[src/rtl/comm_pkg.sv]
// Shared types and constants for the transmit scheduler: message type codes,
// frame field widths, FSM states and the fixed arbitration order.
package comm_pkg;

    localparam int FRAME_W    = 24;
    localparam int TYPE_W     = 4;
    localparam int PAYLOAD_W  = 20;
    localparam int NUM_TYPES  = 7;
    localparam int BALL_PL_W  = 18;
    localparam int MISS_PL_W  = 11;

    typedef enum logic [TYPE_W-1:0] {
        MSG_NONE          = 4'd0,
        MSG_BALL          = 4'd1,
        MSG_MISS          = 4'd2,
        MSG_NEW_GAME      = 4'd3,
        MSG_NEW_GAME_ACK  = 4'd4,
        MSG_ARE_YOU_THERE = 4'd5,
        MSG_I_AM_HERE     = 4'd6,
        MSG_I_LOST        = 4'd7
    } msg_type_t;

    typedef enum logic [2:0] {
        ST_IDLE,
        ST_SEND,
        ST_HOLD,
        ST_WAIT_SENT,
        ST_WAIT_ACK
    } tx_state_t;

    // Pending-vector bit index to message type; bit 6 is the highest priority.
    function automatic msg_type_t prio_type(input logic [2:0] idx);
        case (idx)
            3'd6:    return MSG_NEW_GAME_ACK;
            3'd5:    return MSG_NEW_GAME;
            3'd4:    return MSG_MISS;
            3'd3:    return MSG_I_LOST;
            3'd2:    return MSG_BALL;
            3'd1:    return MSG_ARE_YOU_THERE;
            3'd0:    return MSG_I_AM_HERE;
            default: return MSG_NONE;
        endcase
    endfunction

    function automatic logic [2:0] top_index(input logic [NUM_TYPES-1:0] vec);
        logic [2:0] idx;
        idx = 3'd0;
        for (int i = 0; i < NUM_TYPES; i++) begin
            if (vec[i]) idx = 3'(i);
        end
        return idx;
    endfunction

endpackage

[src/rtl/comm_tx_scheduler_packer.sv]
// Combinational frame builder: type code in [23:20], payload LSB-aligned and
// zero-padded in [19:0].
module comm_msg_packer
    import comm_pkg::*;
(
    input  msg_type_t            msg_type,
    input  logic [BALL_PL_W-1:0] ball_payload,
    input  logic [MISS_PL_W-1:0] miss_payload,
    input  logic                 new_game_payload,
    output logic [FRAME_W-1:0]   frame
);

    logic [PAYLOAD_W-1:0] payload;

    always_comb begin
        payload = '0;
        case (msg_type)
            MSG_BALL:     payload = PAYLOAD_W'(ball_payload);
            MSG_MISS:     payload = PAYLOAD_W'(miss_payload);
            MSG_NEW_GAME: payload = PAYLOAD_W'(new_game_payload);
            default:      payload = '0;
        endcase
        frame = {msg_type, payload};
    end

endmodule

[src/rtl/comm_tx_scheduler.sv]
// Priority scheduler feeding CommunicationSender. Build option COMM_TX_RETRY_EN
// adds ack wait, timeout retransmission and the sticky link_lost flag.
module comm_tx_scheduler
    import comm_pkg::*;
#(
    parameter int ACK_TIMEOUT = 500_000,
    parameter int MAX_RETRIES = 3
) (
    input  logic                 CLOCK_50,
    input  logic                 reset,
    input  logic                 ball_message_tx,
    input  logic                 miss_message_tx,
    input  logic                 new_game_message_tx,
    input  logic                 new_game_ack_message_tx,
    input  logic                 are_you_there_tx,
    input  logic                 I_am_here_tx,
    input  logic                 I_lost_tx,
    input  logic [8:0]           ball_y_tx,
    input  logic [3:0]           velocity_x_tx,
    input  logic [3:0]           velocity_y_tx,
    input  logic                 sign_y_tx,
    input  logic [4:0]           my_score_tx,
    input  logic [4:0]           your_score_tx,
    input  logic                 you_should_serve_tx,
    input  logic                 you_serve_first_tx,
    input  logic                 message_sent,
    input  logic                 message_acked,
    output logic                 send_new_message,
    output logic [FRAME_W-1:0]   message_data_out,
    output logic                 busy,
    output logic [NUM_TYPES-1:0] pending,
    output logic                 link_lost
);

    tx_state_t              state, state_n;
    logic [NUM_TYPES-1:0]   req, pending_q, pending_n;
    logic [BALL_PL_W-1:0]   ball_pl;
    logic [MISS_PL_W-1:0]   miss_pl;
    logic                   new_game_pl;
    logic [FRAME_W-1:0]     frame_q, packed_frame;
    logic                   send_q, busy_q, hold_cnt;
    logic                   launch;
    logic [2:0]             win_idx;
    msg_type_t              win_type;

    assign req = {new_game_ack_message_tx, new_game_message_tx, miss_message_tx,
                  I_lost_tx, ball_message_tx, are_you_there_tx, I_am_here_tx};

    assign win_idx  = top_index(pending_q);
    assign win_type = prio_type(win_idx);

    comm_msg_packer u_packer (
        .msg_type         (win_type),
        .ball_payload     (ball_pl),
        .miss_payload     (miss_pl),
        .new_game_payload (new_game_pl),
        .frame            (packed_frame)
    );

    always_ff @(posedge CLOCK_50 or posedge reset) begin
        if (reset) begin
            ball_pl     <= '0;
            miss_pl     <= '0;
            new_game_pl <= 1'b0;
        end else begin
            if (ball_message_tx)
                ball_pl <= {ball_y_tx, velocity_x_tx, velocity_y_tx, sign_y_tx};
            if (miss_message_tx)
                miss_pl <= {my_score_tx, your_score_tx, you_should_serve_tx};
            if (new_game_message_tx)
                new_game_pl <= you_serve_first_tx;
        end
    end

`ifdef COMM_TX_RETRY_EN
    localparam int TIMER_W = (ACK_TIMEOUT > 0) ? $clog2(ACK_TIMEOUT + 1) : 1;
    localparam int RETRY_W = (MAX_RETRIES > 0) ? $clog2(MAX_RETRIES + 1) : 1;
    localparam logic [TIMER_W-1:0] TIMER_LOAD = TIMER_W'(ACK_TIMEOUT);
    localparam logic [RETRY_W-1:0] RETRY_MAX  = RETRY_W'(MAX_RETRIES);

    logic [TIMER_W-1:0] timer;
    logic [RETRY_W-1:0] retries;
    logic               start_ack, retry, drop, link_lost_q;
`else
    logic unused_cfg;
    assign unused_cfg = message_acked ^ (ACK_TIMEOUT > 0) ^ (MAX_RETRIES > 0);
`endif

    always_comb begin
        state_n = state;
        launch  = 1'b0;
`ifdef COMM_TX_RETRY_EN
        start_ack = 1'b0;
        retry     = 1'b0;
        drop      = 1'b0;
`endif
        case (state)
            ST_IDLE: begin
                if (|pending_q && message_sent) begin
                    launch  = 1'b1;
                    state_n = ST_SEND;
                end
            end
            ST_SEND: state_n = ST_HOLD;
            ST_HOLD: begin
                if (hold_cnt) state_n = ST_WAIT_SENT;
            end
            ST_WAIT_SENT: begin
                if (message_sent) begin
`ifdef COMM_TX_RETRY_EN
                    state_n   = ST_WAIT_ACK;
                    start_ack = 1'b1;
`else
                    state_n = ST_IDLE;
`endif
                end
            end
`ifdef COMM_TX_RETRY_EN
            ST_WAIT_ACK: begin
                if (message_acked) begin
                    state_n = ST_IDLE;
                end else if (timer == '0) begin
                    if (retries < RETRY_MAX) begin
                        retry   = 1'b1;
                        state_n = ST_SEND;
                    end else begin
                        drop    = 1'b1;
                        state_n = ST_IDLE;
                    end
                end
            end
`endif
            default: state_n = ST_IDLE;
        endcase
    end

    // A request landing on the same edge as its own launch stays pending.
    always_comb begin
        pending_n = pending_q;
        if (launch) pending_n[win_idx] = 1'b0;
        pending_n = pending_n | req;
    end

    always_ff @(posedge CLOCK_50 or posedge reset) begin
        if (reset) begin
            state     <= ST_IDLE;
            pending_q <= '0;
            frame_q   <= '0;
            send_q    <= 1'b0;
            busy_q    <= 1'b0;
            hold_cnt  <= 1'b0;
        end else begin
            state     <= state_n;
            pending_q <= pending_n;
            if (launch) frame_q <= packed_frame;
            send_q    <= (state_n == ST_SEND);
            busy_q    <= (state_n != ST_IDLE);
            hold_cnt  <= (state == ST_HOLD) ? ~hold_cnt : 1'b0;
        end
    end

`ifdef COMM_TX_RETRY_EN
    // Retry count is cleared only on a fresh launch so it survives the
    // SEND/HOLD/WAIT_SENT pass of each retransmission.
    always_ff @(posedge CLOCK_50 or posedge reset) begin
        if (reset) begin
            timer       <= '0;
            retries     <= '0;
            link_lost_q <= 1'b0;
        end else begin
            if (start_ack)
                timer <= TIMER_LOAD;
            else if (state == ST_WAIT_ACK && timer != '0)
                timer <= timer - 1'b1;

            if (launch)
                retries <= '0;
            else if (retry)
                retries <= retries + 1'b1;

            if (drop)
                link_lost_q <= 1'b1;
            else if (new_game_message_tx)
                link_lost_q <= 1'b0;
        end
    end

    assign link_lost = link_lost_q;
`else
    assign link_lost = 1'b0;
`endif

    assign send_new_message = send_q;
    assign message_data_out = frame_q;
    assign busy             = busy_q;
    assign pending          = pending_q;

endmodule

[config.mk]
export PLATFORM = ihp-sg13g2
export DESIGN_NAME = comm_tx_scheduler
export DESIGN_NICKNAME = d
export VERILOG_FILES = /design/src/rtl/comm_pkg.sv /design/src/rtl/comm_tx_scheduler_packer.sv /design/src/rtl/comm_tx_scheduler.sv
export SDC_FILE = /design/constraint.sdc
export NUM_CORES = 1
export LEC_CHECK = 0
export BUFFER_PORTS_ARGS = -buffer_cell sg13g2_buf_2
export CAP_MARGIN = 20
export CELL_PAD_IN_SITES_DETAIL_PLACEMENT = 1
export CELL_PAD_IN_SITES_GLOBAL_PLACEMENT = 1
export CORE_MARGIN = 35
export CORE_UTILIZATION = 44
export CTS_BUF_LIST = sg13g2_buf_4
export CTS_CLUSTER_DIAMETER = 150
export CTS_CLUSTER_SIZE = 5
export DETAILED_ROUTE_END_ITERATION = 8
export GPL_TIMING_DRIVEN = 0
export MAX_ROUTING_LAYER = Metal4
export PLACE_DENSITY = 0.91
export SETUP_SLACK_MARGIN = 0.1
export SLEW_MARGIN = 20
export SYNTH_ARGS = -nofsm -noshare
export SYNTH_HDL_FRONTEND = slang
export SYNTH_SLANG_ARGS = --single-unit
[constraint.sdc]
create_clock -name CLOCK_50 -period 1.76 [get_ports CLOCK_50]
set_clock_uncertainty 0.05 [all_clocks]
set_input_delay 0.176 -clock CLOCK_50 [delete_from_list [all_inputs] [get_ports CLOCK_50]]
set_output_delay 0.176 -clock CLOCK_50 [all_outputs]
set_load 0.005 [all_outputs]
==> qor.json, run 1 <==
{
  "run_status": {
    "status": "finished with violations",
    "violations_in_the_final_reports": "fanout limit"
  },
  "detailed_routing": {
    "drtAntennaViolNets": 0,
    "routed_length_on_metal4_um": 94,
    "detailedRoute.firstPassIterationCount": 4,
    "drt_first_iter_violations": 104,
    "wirelength_metal2_mm": 6.217,
    "detailroute.via_count": 1883,
    "routed_wire_length_per_instance_um": 34.03,
    "viasPerCell": 5.812,
    "drc": 0,
    "routed_wl_mm": 11.03,
    "wl_metal3_mm": 4.713
  },
  "cells_and_area": {
    "utilization_pct": 57.64,
    "multi_input_area_um2": 1368,
    "drive_gt1_share_pct": 31.17,
    "flow.area_growth_from_synthesis_pct": 23.42,
    "nFillCells": 628,
    "antenna_cells_inserted": 0,
    "final-seq-area_um2": 3086,
    "nNetsFinal": 366
  },
  "placed_design": {
    "port-buffer-count": 68,
    "dp_hpwl_mm": 8.786,
    "finalWeightedCongestion": 0.6398
  },
  "power_and_ir_drop": {
    "power.combinational.fraction_pct": 11.3,
    "ir_worst_vdd_mv": 4.476,
    "power-per-cell-area_nw_per_um2": 549.6,
    "p_leak_nw": 282.0,
    "internal_power_mw": 2.691,
    "power_frac_seq_pct": 68.0,
    "power_frac_clock_pct": 20.7,
    "power.switching_mw": 0.5516,
    "power_switching_share_pct": 17.01
  },
  "cts": {
    "cts_max_level": 4,
    "post_cts.repair.setup_buffers": 0,
    "tritoncts": "built",
    "cts_inserted_buffers": 17,
    "worstSkewPairLatency_ps": 280,
    "cts_sinks": 63,
    "path_clk_slew_ps": 40,
    "ctsLongestPathBuffers": 2,
    "cts_root_buf": "buf_4"
  },
  "critical_path": {
    "critPathKind": "reg -> reg",
    "type_of_element_launching_the_critical_path": "flop",
    "reg2regPathDepth": 8,
    "end_kind": "flop",
    "worst_ep_required_time_ps": 1850,
    "worst-endpoint-arrival_ps": 1580,
    "critPathMaxFanout": 8
  },
  "floorplan": {
    "top_ports": 75,
    "fp-row-count": 26,
    "fp.dieArea_um2": 30360,
    "core_region_area_um2": 10240,
    "starting_density_of_the_core_pct": 46.70,
    "die_height_um": 174.2,
    "nWellTaps": 0,
    "die_w_um": 174.2
  },
  "logic_synthesis": {
    "synthSimpleGateAreaFrac_pct": 7.553,
    "synth_warnings": 1,
    "synth_top_flop_cell": "dfrbpq_1",
    "yosys_register_bits": 63,
    "synth_top_cells_by_area": "dfrbpq_1 (65%), mux2_1 (13%), o21ai_1 (4.6%)",
    "compound_cell_area_share_of_the_yosys_netlist_pct": 8.531,
    "synth_area_um2": 4781,
    "post_synth.cell_area_avg_um2": 22.77,
    "synth_area_leader_cell": "dfrbpq_1",
    "syn_inst": 210,
    "xor_and_xnor_area_share_after_synthesis_pct": 0,
    "netlist_cell_types": 27,
    "yosys-mux-area-fraction_pct": 12.52,
    "netlist.area_leader.share_pct": 64.56,
    "largest_family_of_logic_cells_by_synthesized_area": "multiplexers",
    "yosysSeqAreaShare_pct": 64.56,
    "synth.cells.most_frequent": "dfrbpq_1 (63), mux2_1 (33), o21ai_1 (24)",
    "most_frequently_used_cell_type_in_the_post_synthesis_netlist": "dfrbpq_1"
  },
  "global_route": {
    "globalRouteTotalUtil_pct": 6.815,
    "initial_antenna_violation_count": 0,
    "grt_first_pass_wirelength_mm": 16.11,
    "grt_pass1_vias": 2124,
    "grt_start_max_net_pins": 17,
    "overflow_left_after_global_routing": 0
  },
  "timing": {
    "worst-slew-pin-transition_ps": 261.9,
    "timing.fmax_mhz": 672.2,
    "timing.final.crit_period_ps": 1488,
    "endpoints_failing_hold": 0,
    "final_max_slew_violation_count": 0,
    "slew_headroom_pct": 89.55,
    "setup-violations-final": 0,
    "setup_total_negative_slack_ps": 0,
    "period_share_pct": 84.53,
    "fanout_violations": 1,
    "grt_setup_unrepaired": "false"
  },
  "hold_path": {
    "number_of_instances_on_the_worst_hold_path": 2,
    "hold_path_class": "in -> reg"
  },
  "job": {
    "max_cap_viol": 0
  }
}
-- final timing paths --
check	startpoint	slack, ps	to
max in group asynchronous	reset	900	ball_pl[5]$_DFFE_PP0P_
max reg2reg	pending[2]$_DFF_PP0_	270	message_data_out[2]$_DFFE_PP0P_
min reg2reg	hold_cnt$_DFF_PP0_	210	hold_cnt$_DFF_PP0_
min	my_score_tx[0]	40	miss_pl[6]$_DFFE_PP0P_
min in group asynchronous	reset	200	pending[2]$_DFF_PP0_
max	pending[2]$_DFF_PP0_	270	message_data_out[2]$_DFFE_PP0P_
-- sequential cells by signal, summed over array words and instances, names as in the netlist, 2 cells and up --
name / flops
ball_pl: 18
message_data_out: 21
miss_pl: 11
pending: 7
state: 2
-- metrics by stage --
step / worst slack, ps / area (um2) / hold WS, ps / cells / power [mW]
global route: 176.0 / 5900 / 2.040 / 324 / 3.371
CTS: 163.7 / 5833 / 3.250 / 320 / 3.265
finish: 272.4 / 5900 / 37.43 / 324 / 3.243
detailed placement: 180.0 / 5565 / 207.4 / 301 / 2.593
global placement: -194.3 / 5420 / 189.5 / 281 / 2.565
floorplan: 221.9 / 4803 / 176.9 / 213 / 2.411
-- repair_timing --
item	in CTS	in global routing
hold endpoints to repair	1	4
setup endpoints to repair	0	5
hold buffers	1	4
resized for setup	0	1
-- placed cells by master (no fill, tap or decap), types with 3 or more instances in the layout --
cell	netlist	routed
a21o_1	3	3
buf_8	4	4
nand2_1	9	9
dfrbpq_1	63	63
dlygate4sd3_1	0	5
buf_2	2	71
inv_1	23	24
o21ai_1	24	24
nand2b_1	8	8
a22oi_1	11	11
mux2_1	33	33
buf_1	5	24
buf_4	0	17
nor2b_1	4	4
tielo	1	4
-- layer usage --
metal | vias to the layer above | GRT usage, % | share of wire, %
Metal3 | 22 | 7.504 | 43
Metal5 | - | - | 0
Metal4 | 0 | 0 | 0.85
Metal2 | 871 | 12.76 | 56
Metal1 | 990 | - | -
-- worst max-delay path, cell delays in order (launching register included) --
cell	delay, ps
dfrbpq_1	250
nor2b_2	160
and4_1	190
buf_8	80
buf_2	150
buf_16	110
buf_1	190
a22oi_1	120
o21ai_1	50
-- cells by family after synthesis --
group / after synthesis
buffers and inverters: 35
other: 1
AND/OR/NAND/NOR: 37
multiplexers: 33
AO/OA/AOI/OAI: 41
flip-flops: 63
-- cell type report --
cell class / instances / area share, %
timing repair buffer: 93 / 14.33
clock inverter: 1 / 0.09225
sequential: 63 / 52.31
tie: 4 / 0.4920
multi-input combinational: 111 / 23.19
clock buffer: 17 / 4.182
inverter: 23 / 2.122
buffer: 12 / 3.290
-- power by group through the flow --
stage / Combinational, mW / Sequential [mW] / Clock [mW]
after floorplan: 0.199 / 2.21 / 0
after global placement: 0.340 / 2.22 / 0
after detailed placement: 0.368 / 2.23 / 0
after CTS: 0.371 / 2.21 / 0.687
after global routing: 0.408 / 2.22 / 0.742
final: 0.366 / 2.21 / 0.670
Power figures use the tool's default switching activity.
==> run 2, diff against run 1 <==
==> constraint.sdc (replaced) <==
create_clock -name CLOCK_50 -period 1.5 [get_ports CLOCK_50]
set_clock_uncertainty 0.05 [all_clocks]
set_input_delay 0.15 -clock CLOCK_50 [delete_from_list [all_inputs] [get_ports CLOCK_50]]
set_output_delay 0.15 -clock CLOCK_50 [all_outputs]
set_load 0.005 [all_outputs]
==> qor.json, run 2 (synthesis results as in run 1) <==
{
  "cts": {
    "cts_sinks": 63,
    "tritoncts": "built",
    "cts_max_level": 4,
    "path_clk_slew_ps": 40,
    "cts_root_buf": "buf_4",
    "cts_inserted_buffers": 17,
    "ctsLongestPathBuffers": 2,
    "worstSkewPairLatency_ps": 270
  },
  "power_and_ir_drop": {
    "power.switching_mw": 0.6625,
    "power_frac_seq_pct": 67.1,
    "ir_worst_vdd_mv": 4.632,
    "internal_power_mw": 3.195,
    "p_leak_nw": 262.1,
    "power_switching_share_pct": 17.18,
    "power.combinational.fraction_pct": 12.4,
    "power-per-cell-area_nw_per_um2": 606.6,
    "power_frac_clock_pct": 20.5
  },
  "global_route": {
    "grt_first_pass_wirelength_mm": 16.29,
    "grt_pass1_vias": 2100,
    "initial_antenna_violation_count": 0,
    "overflow_left_after_global_routing": 0,
    "grt_start_max_net_pins": 17,
    "globalRouteTotalUtil_pct": 6.845
  },
  "timing": {
    "setup-violations-final": 0,
    "setup_total_negative_slack_ps": 0,
    "final_max_slew_violation_count": 0,
    "slew_headroom_pct": 89.80,
    "worst-slew-pin-transition_ps": 255.7,
    "timing.fmax_mhz": 777.5,
    "fanout_violations": 1,
    "endpoints_failing_hold": 0,
    "period_share_pct": 85.74,
    "grt_setup_unrepaired": "false",
    "timing.final.crit_period_ps": 1286
  },
  "floorplan": {
    "fp-row-count": 26,
    "core_region_area_um2": 10240,
    "die_w_um": 174.2,
    "die_height_um": 174.2,
    "nWellTaps": 0,
    "top_ports": 75,
    "starting_density_of_the_core_pct": 46.70,
    "fp.dieArea_um2": 30360
  },
  "critical_path": {
    "critPathMaxFanout": 8,
    "worst-endpoint-arrival_ps": 1370,
    "critPathKind": "reg -> reg",
    "reg2regPathDepth": 8,
    "timing.rr.start": "pending[2]$_DFF_PP0_",
    "worst_ep_required_time_ps": 1590,
    "crit_path_start": "pending[2]$_DFF_PP0_",
    "end_kind": "flop",
    "r2r-end": "message_data_out[2]$_DFFE_PP0P_",
    "type_of_element_launching_the_critical_path": "flop",
    "setup.reg_to_reg.worst_slack_ps": 210,
    "endpoint": "message_data_out[2]$_DFFE_PP0P_"
  },
  "cells_and_area": {
    "final-seq-area_um2": 3090,
    "postLayoutCellArea_um2": 6359,
    "largest_register_ffs": 21,
    "antenna_cells_inserted": 0,
    "nFillCells": 599,
    "multi_input_area_um2": 1368,
    "flow.area_growth_from_synthesis_pct": 33.02,
    "nNetsFinal": 393,
    "utilization_pct": 62.12,
    "finalNonFillerCells": 351,
    "drive_gt1_share_pct": 29.91,
    "commonest_non_fill_non_tap_cell_in_the_layout": "buf_2",
    "layout_common_cells": "buf_2 (70), dfrbpq_1 (61), mux2_1 (33)"
  },
  "run_status": {
    "violations_in_the_final_reports": "fanout limit",
    "status": "finished with violations"
  },
  "detailed_routing": {
    "drc": 0,
    "drt_first_iter_violations": 71,
    "detailedRoute.firstPassIterationCount": 4,
    "viasPerCell": 5.692,
    "routed_wire_length_per_instance_um": 34.16,
    "detailroute.via_count": 1998,
    "routed_wl_mm": 11.99,
    "drtAntennaViolNets": 0
  },
  "placed_design": {
    "port-buffer-count": 68,
    "placedCellCount": 299,
    "dp_hpwl_mm": 8.717,
    "placed_cell_area_um2": 5552,
    "finalWeightedCongestion": 0.6475
  },
  "hold_path": {
    "hold_path_class": "in -> reg"
  },
  "job": {
    "max_cap_viol": 0
  }
}
run 2: changes by cell type in the layout (fill, tap and decap cells not counted):
cell,delta
inv_1,-1
buf_2,-1
buf_1,-1
buf_4,+2
dfrbpq_2,+2
dfrbpq_1,-2
inv_2,+1
dlygate4sd3_1,+27
run 2: metrics by stage:
stage          power, mW  hold WS (ps)  setup slack [ps]
3_5_place_dp       3.042         199.2            -84.46
2_1_floorplan      2.825         176.9             547.3
4_1_cts            3.841         2.204             125.0
5_1_grt            4.014        0.6330             133.2
6_report           3.857         26.09             213.9
3_3_place_gp       3.003         188.8             289.4
run 2: what timing repair did:
item                                   4_1_cts  5_1_grt
gates resized for setup                      3        3
endpoints found under the hold margin        7       25
setup buffers                                0        2
setup endpoints to repair                    8        8
hold buffers                                 7       25
run 2: power by group through the flow:
stage / registers [mW] / clock network (mW) / logic [mW]
finish: 2.59 / 0.792 / 0.477
global route: 2.60 / 0.881 / 0.529
CTS: 2.59 / 0.808 / 0.444
detailed placement: 2.61 / 0 / 0.430
global placement: 2.60 / 0 / 0.399
floorplan: 2.59 / 0 / 0.234
run 2: critical path: stages, from the launching register on:
cell	delay, ps
dfrbpq_2	230
nor2b_2	140
and4_1	190
buf_8	80
buf_4	120
buf_16	90
buf_4	110
a22oi_1	90
o21ai_1	60
run 2: final cells by class:
type / count / share of cell area (%)
clock buffer: 17 / 3.880
sequential: 63 / 48.59
buffer: 12 / 3.053
timing repair buffer: 120 / 20.43
inverter: 23 / 1.997
multi-input combinational: 111 / 21.51
clock inverter: 1 / 0.08559
tie: 4 / 0.4565
run 2: layer usage:
metal	GRT usage, %	wire length, um
Metal5	-	0
Metal4	0	86
Metal3	7.549	4978
Metal2	12.80	6926
run 2: worst min path at each step:
stage / depth (start not counted) / startpoint / end
floorplan: 1 / hold_cnt$_DFF_PP0_ / hold_cnt$_DFF_PP0_
global placement: 1 / hold_cnt$_DFF_PP0_ / hold_cnt$_DFF_PP0_
detailed placement: 1 / hold_cnt$_DFF_PP0_ / hold_cnt$_DFF_PP0_
CTS: 2 / velocity_x_tx[3] / ball_pl[8]$_DFFE_PP0P_
global route: 2 / velocity_x_tx[0] / ball_pl[5]$_DFFE_PP0P_
finish: 2 / velocity_x_tx[0] / ball_pl[5]$_DFFE_PP0P_
==> run 3, diff against run 2 <==
--- a/config.mk
+++ b/config.mk
@@ -10,14 +10,14 @@
 export CELL_PAD_IN_SITES_DETAIL_PLACEMENT = 1
 export CELL_PAD_IN_SITES_GLOBAL_PLACEMENT = 1
 export CORE_MARGIN = 35
-export CORE_UTILIZATION = 44
+export CORE_UTILIZATION = 25
 export CTS_BUF_LIST = sg13g2_buf_4
 export CTS_CLUSTER_DIAMETER = 150
 export CTS_CLUSTER_SIZE = 5
 export DETAILED_ROUTE_END_ITERATION = 8
 export GPL_TIMING_DRIVEN = 0
 export MAX_ROUTING_LAYER = Metal4
-export PLACE_DENSITY = 0.91
+export PLACE_DENSITY = 0.59
 export SETUP_SLACK_MARGIN = 0.1
 export SLEW_MARGIN = 20
 export SYNTH_ARGS = -nofsm -noshare
==> qor.json, run 3 (synthesis results as in run 1) <==
{
  "floorplan": {
    "fp.dieArea_um2": 43380,
    "core_region_area_um2": 18290,
    "top_ports": 75,
    "die_w_um": 208.3,
    "nWellTaps": 0,
    "starting_density_of_the_core_pct": 26.14,
    "fp-row-count": 35,
    "die_height_um": 208.3
  },
  "cells_and_area": {
    "nNetsFinal": 395,
    "postLayoutCellArea_um2": 6369,
    "antenna_cells_inserted": 0,
    "layout_common_cells": "buf_2 (71), dfrbpq_1 (61), mux2_1 (33)",
    "utilization_pct": 34.82,
    "drive_gt1_share_pct": 29.75,
    "final-seq-area_um2": 3090,
    "flow.area_growth_from_synthesis_pct": 33.21,
    "multi_input_area_um2": 1368,
    "largest_register_ffs": 21,
    "nFillCells": 1254,
    "commonest_non_fill_non_tap_cell_in_the_layout": "buf_2"
  },
  "global_route": {
    "grt_start_max_net_pins": 17,
    "grt_first_pass_wirelength_mm": 17.14,
    "grt_pass1_vias": 2185,
    "overflow_left_after_global_routing": 0,
    "globalRouteTotalUtil_pct": 5.226,
    "initial_antenna_violation_count": 0
  },
  "placed_design": {
    "dp_hpwl_mm": 9.384,
    "port-buffer-count": 68,
    "placed_cell_area_um2": 5559,
    "finalWeightedCongestion": 0.6346
  },
  "job": {
    "max_cap_viol": 0
  },
  "timing": {
    "timing.fmax_mhz": 765.8,
    "setup-violations-final": 0,
    "slew_headroom_pct": 89.18,
    "fanout_violations": 1,
    "period_share_pct": 87.06,
    "final_max_slew_violation_count": 0,
    "timing.final.crit_period_ps": 1306,
    "grt_setup_unrepaired": "false",
    "whs_ps": 28.60,
    "setup_total_negative_slack_ps": 0,
    "worst-slew-pin-transition_ps": 271.4,
    "endpoints_failing_hold": 0
  },
  "critical_path": {
    "type_of_element_launching_the_critical_path": "flop",
    "timing.critical_path.cells": "nor2_2 -> buf_1 -> and4_1 -> buf_8 -> buf_1 -> a22oi_1 -> o21ai_1",
    "slowest_stage_delay_on_critical_path_ps": 220,
    "worst_path_most_repeated_cell": "buf_1",
    "worst-endpoint-arrival_ps": 1400,
    "cpMaxStageDelayCell": "dfrbpq_1",
    "critPathKind": "reg -> reg",
    "end_kind": "flop",
    "critPathMaxFanout": 8,
    "worst_ep_required_time_ps": 1590
  },
  "cts": {
    "path_clk_slew_ps": 40,
    "worstSkewPairLatency_ps": 270,
    "tritoncts": "built",
    "cts_sinks": 63,
    "cts_root_buf": "buf_4",
    "cts_max_level": 4,
    "cts_inserted_buffers": 17,
    "ctsLongestPathBuffers": 2
  },
  "detailed_routing": {
    "drt_first_iter_violations": 45,
    "routed_length_on_metal4_um": 67,
    "viasPerCell": 5.337,
    "wl_metal3_mm": 5.292,
    "drc": 0,
    "wirelength_metal2_mm": 6.565,
    "detailroute.via_count": 1884,
    "routed_wire_length_per_instance_um": 33.78,
    "detailedRoute.firstPassIterationCount": 4,
    "drtAntennaViolNets": 0,
    "routed_wl_mm": 11.93
  },
  "run_status": {
    "status": "finished with violations",
    "violations_in_the_final_reports": "fanout limit"
  },
  "hold_path": {
    "hold_path_class": "in -> reg"
  },
  "power_and_ir_drop": {
    "power-per-cell-area_nw_per_um2": 608.5,
    "fin_total_pwr_mw": 3.875,
    "ir_worst_vdd_mv": 3.321,
    "p_leak_nw": 763.8
  }
}
==> run 3: cell types whose count changed in the layout (fill, tap and decap cells not counted) <==
cell,before,now
buf_4,19,18
buf_1,23,25
buf_2,70,71
==> run 3: layout make-up <==
type                    count  share of cell area [%]
repair buffers            122                   20.54
plain buffers              12                   3.048
flip-flops and latches     63                   48.52
clock inverters             1                 0.08547
clock buffers              17                   3.875
inverters                  23                   1.994
tie cells                   4                  0.4558
multi-input cells         111                   21.48
==> run 3: layer usage <==
metal	up-vias	track usage (%)	part of all wire [%]
Metal2	831	9.249	55
Metal3	10	6.177	44
Metal4	0	0	0.56
Metal5	-	-	0
Metal1	1043	-	-
==> run 3: path summary, 6_finish.rpt <==
| path | startpoint | endpoint | slack (ps) | depth (start not counted) |
|---|---|---|---|---|
| worst max-delay path | state[0]$_DFF_PP0_ | message_data_out[10]$_DFFE_PP0P_ | 190 | 7 |
| worst min-delay path | your_score_tx[4] | miss_pl[5]$_DFFE_PP0P_ | 30 | 2 |
| worst max register to register | state[0]$_DFF_PP0_ | message_data_out[10]$_DFFE_PP0P_ | 190 | 7 |
| worst min register to register | hold_cnt$_DFF_PP0_ | hold_cnt$_DFF_PP0_ | 200 | 1 |
| max in group asynchronous | reset | message_data_out[6]$_DFFE_PP0P_ | 650 | 5 |
| min in group asynchronous | reset | message_data_out[11]$_DFFE_PP0P_ | 180 | 3 |
==> run 3: what timing repair did <==
| action | CTS | global route |
|---|---|---|
| gates cloned | 0 | 0 |
| setup endpoints to repair | 8 | 8 |
| gates resized for setup | 3 | 2 |
| pin swaps | 0 | 1 |
| hold buffers | 24 | 8 |
| endpoints found under the hold margin | 24 | 8 |
| setup buffers | 0 | 3 |
==> run 3: power breakdown <==
| part | internal [mW] | total [mW] | switching (mW) |
|---|---|---|---|
| sequential | 2.50 | 2.58 | 0.0807 |
| combinational | 0.286 | 0.482 | 0.196 |
| clock | 0.413 | 0.808 | 0.395 |
| total | 3.20 | 3.88 | 0.671 |
==> run 3: stage by stage <==
step	std cells	setup slack, ps
2_1_floorplan	213	547.3
3_3_place_gp	281	205.4
3_5_place_dp	300	-94.13
4_1_cts	342	139.6
5_1_grt	353	102.6
6_report	353	194.1
==> run 3: worst max-delay path, delay by kind of cell (launching register included) <==
kind | cells | cell delay, ps
simple gates | 2 | 320
flops | 1 | 220
buf+inv | 3 | 380
compound gates | 2 | 210
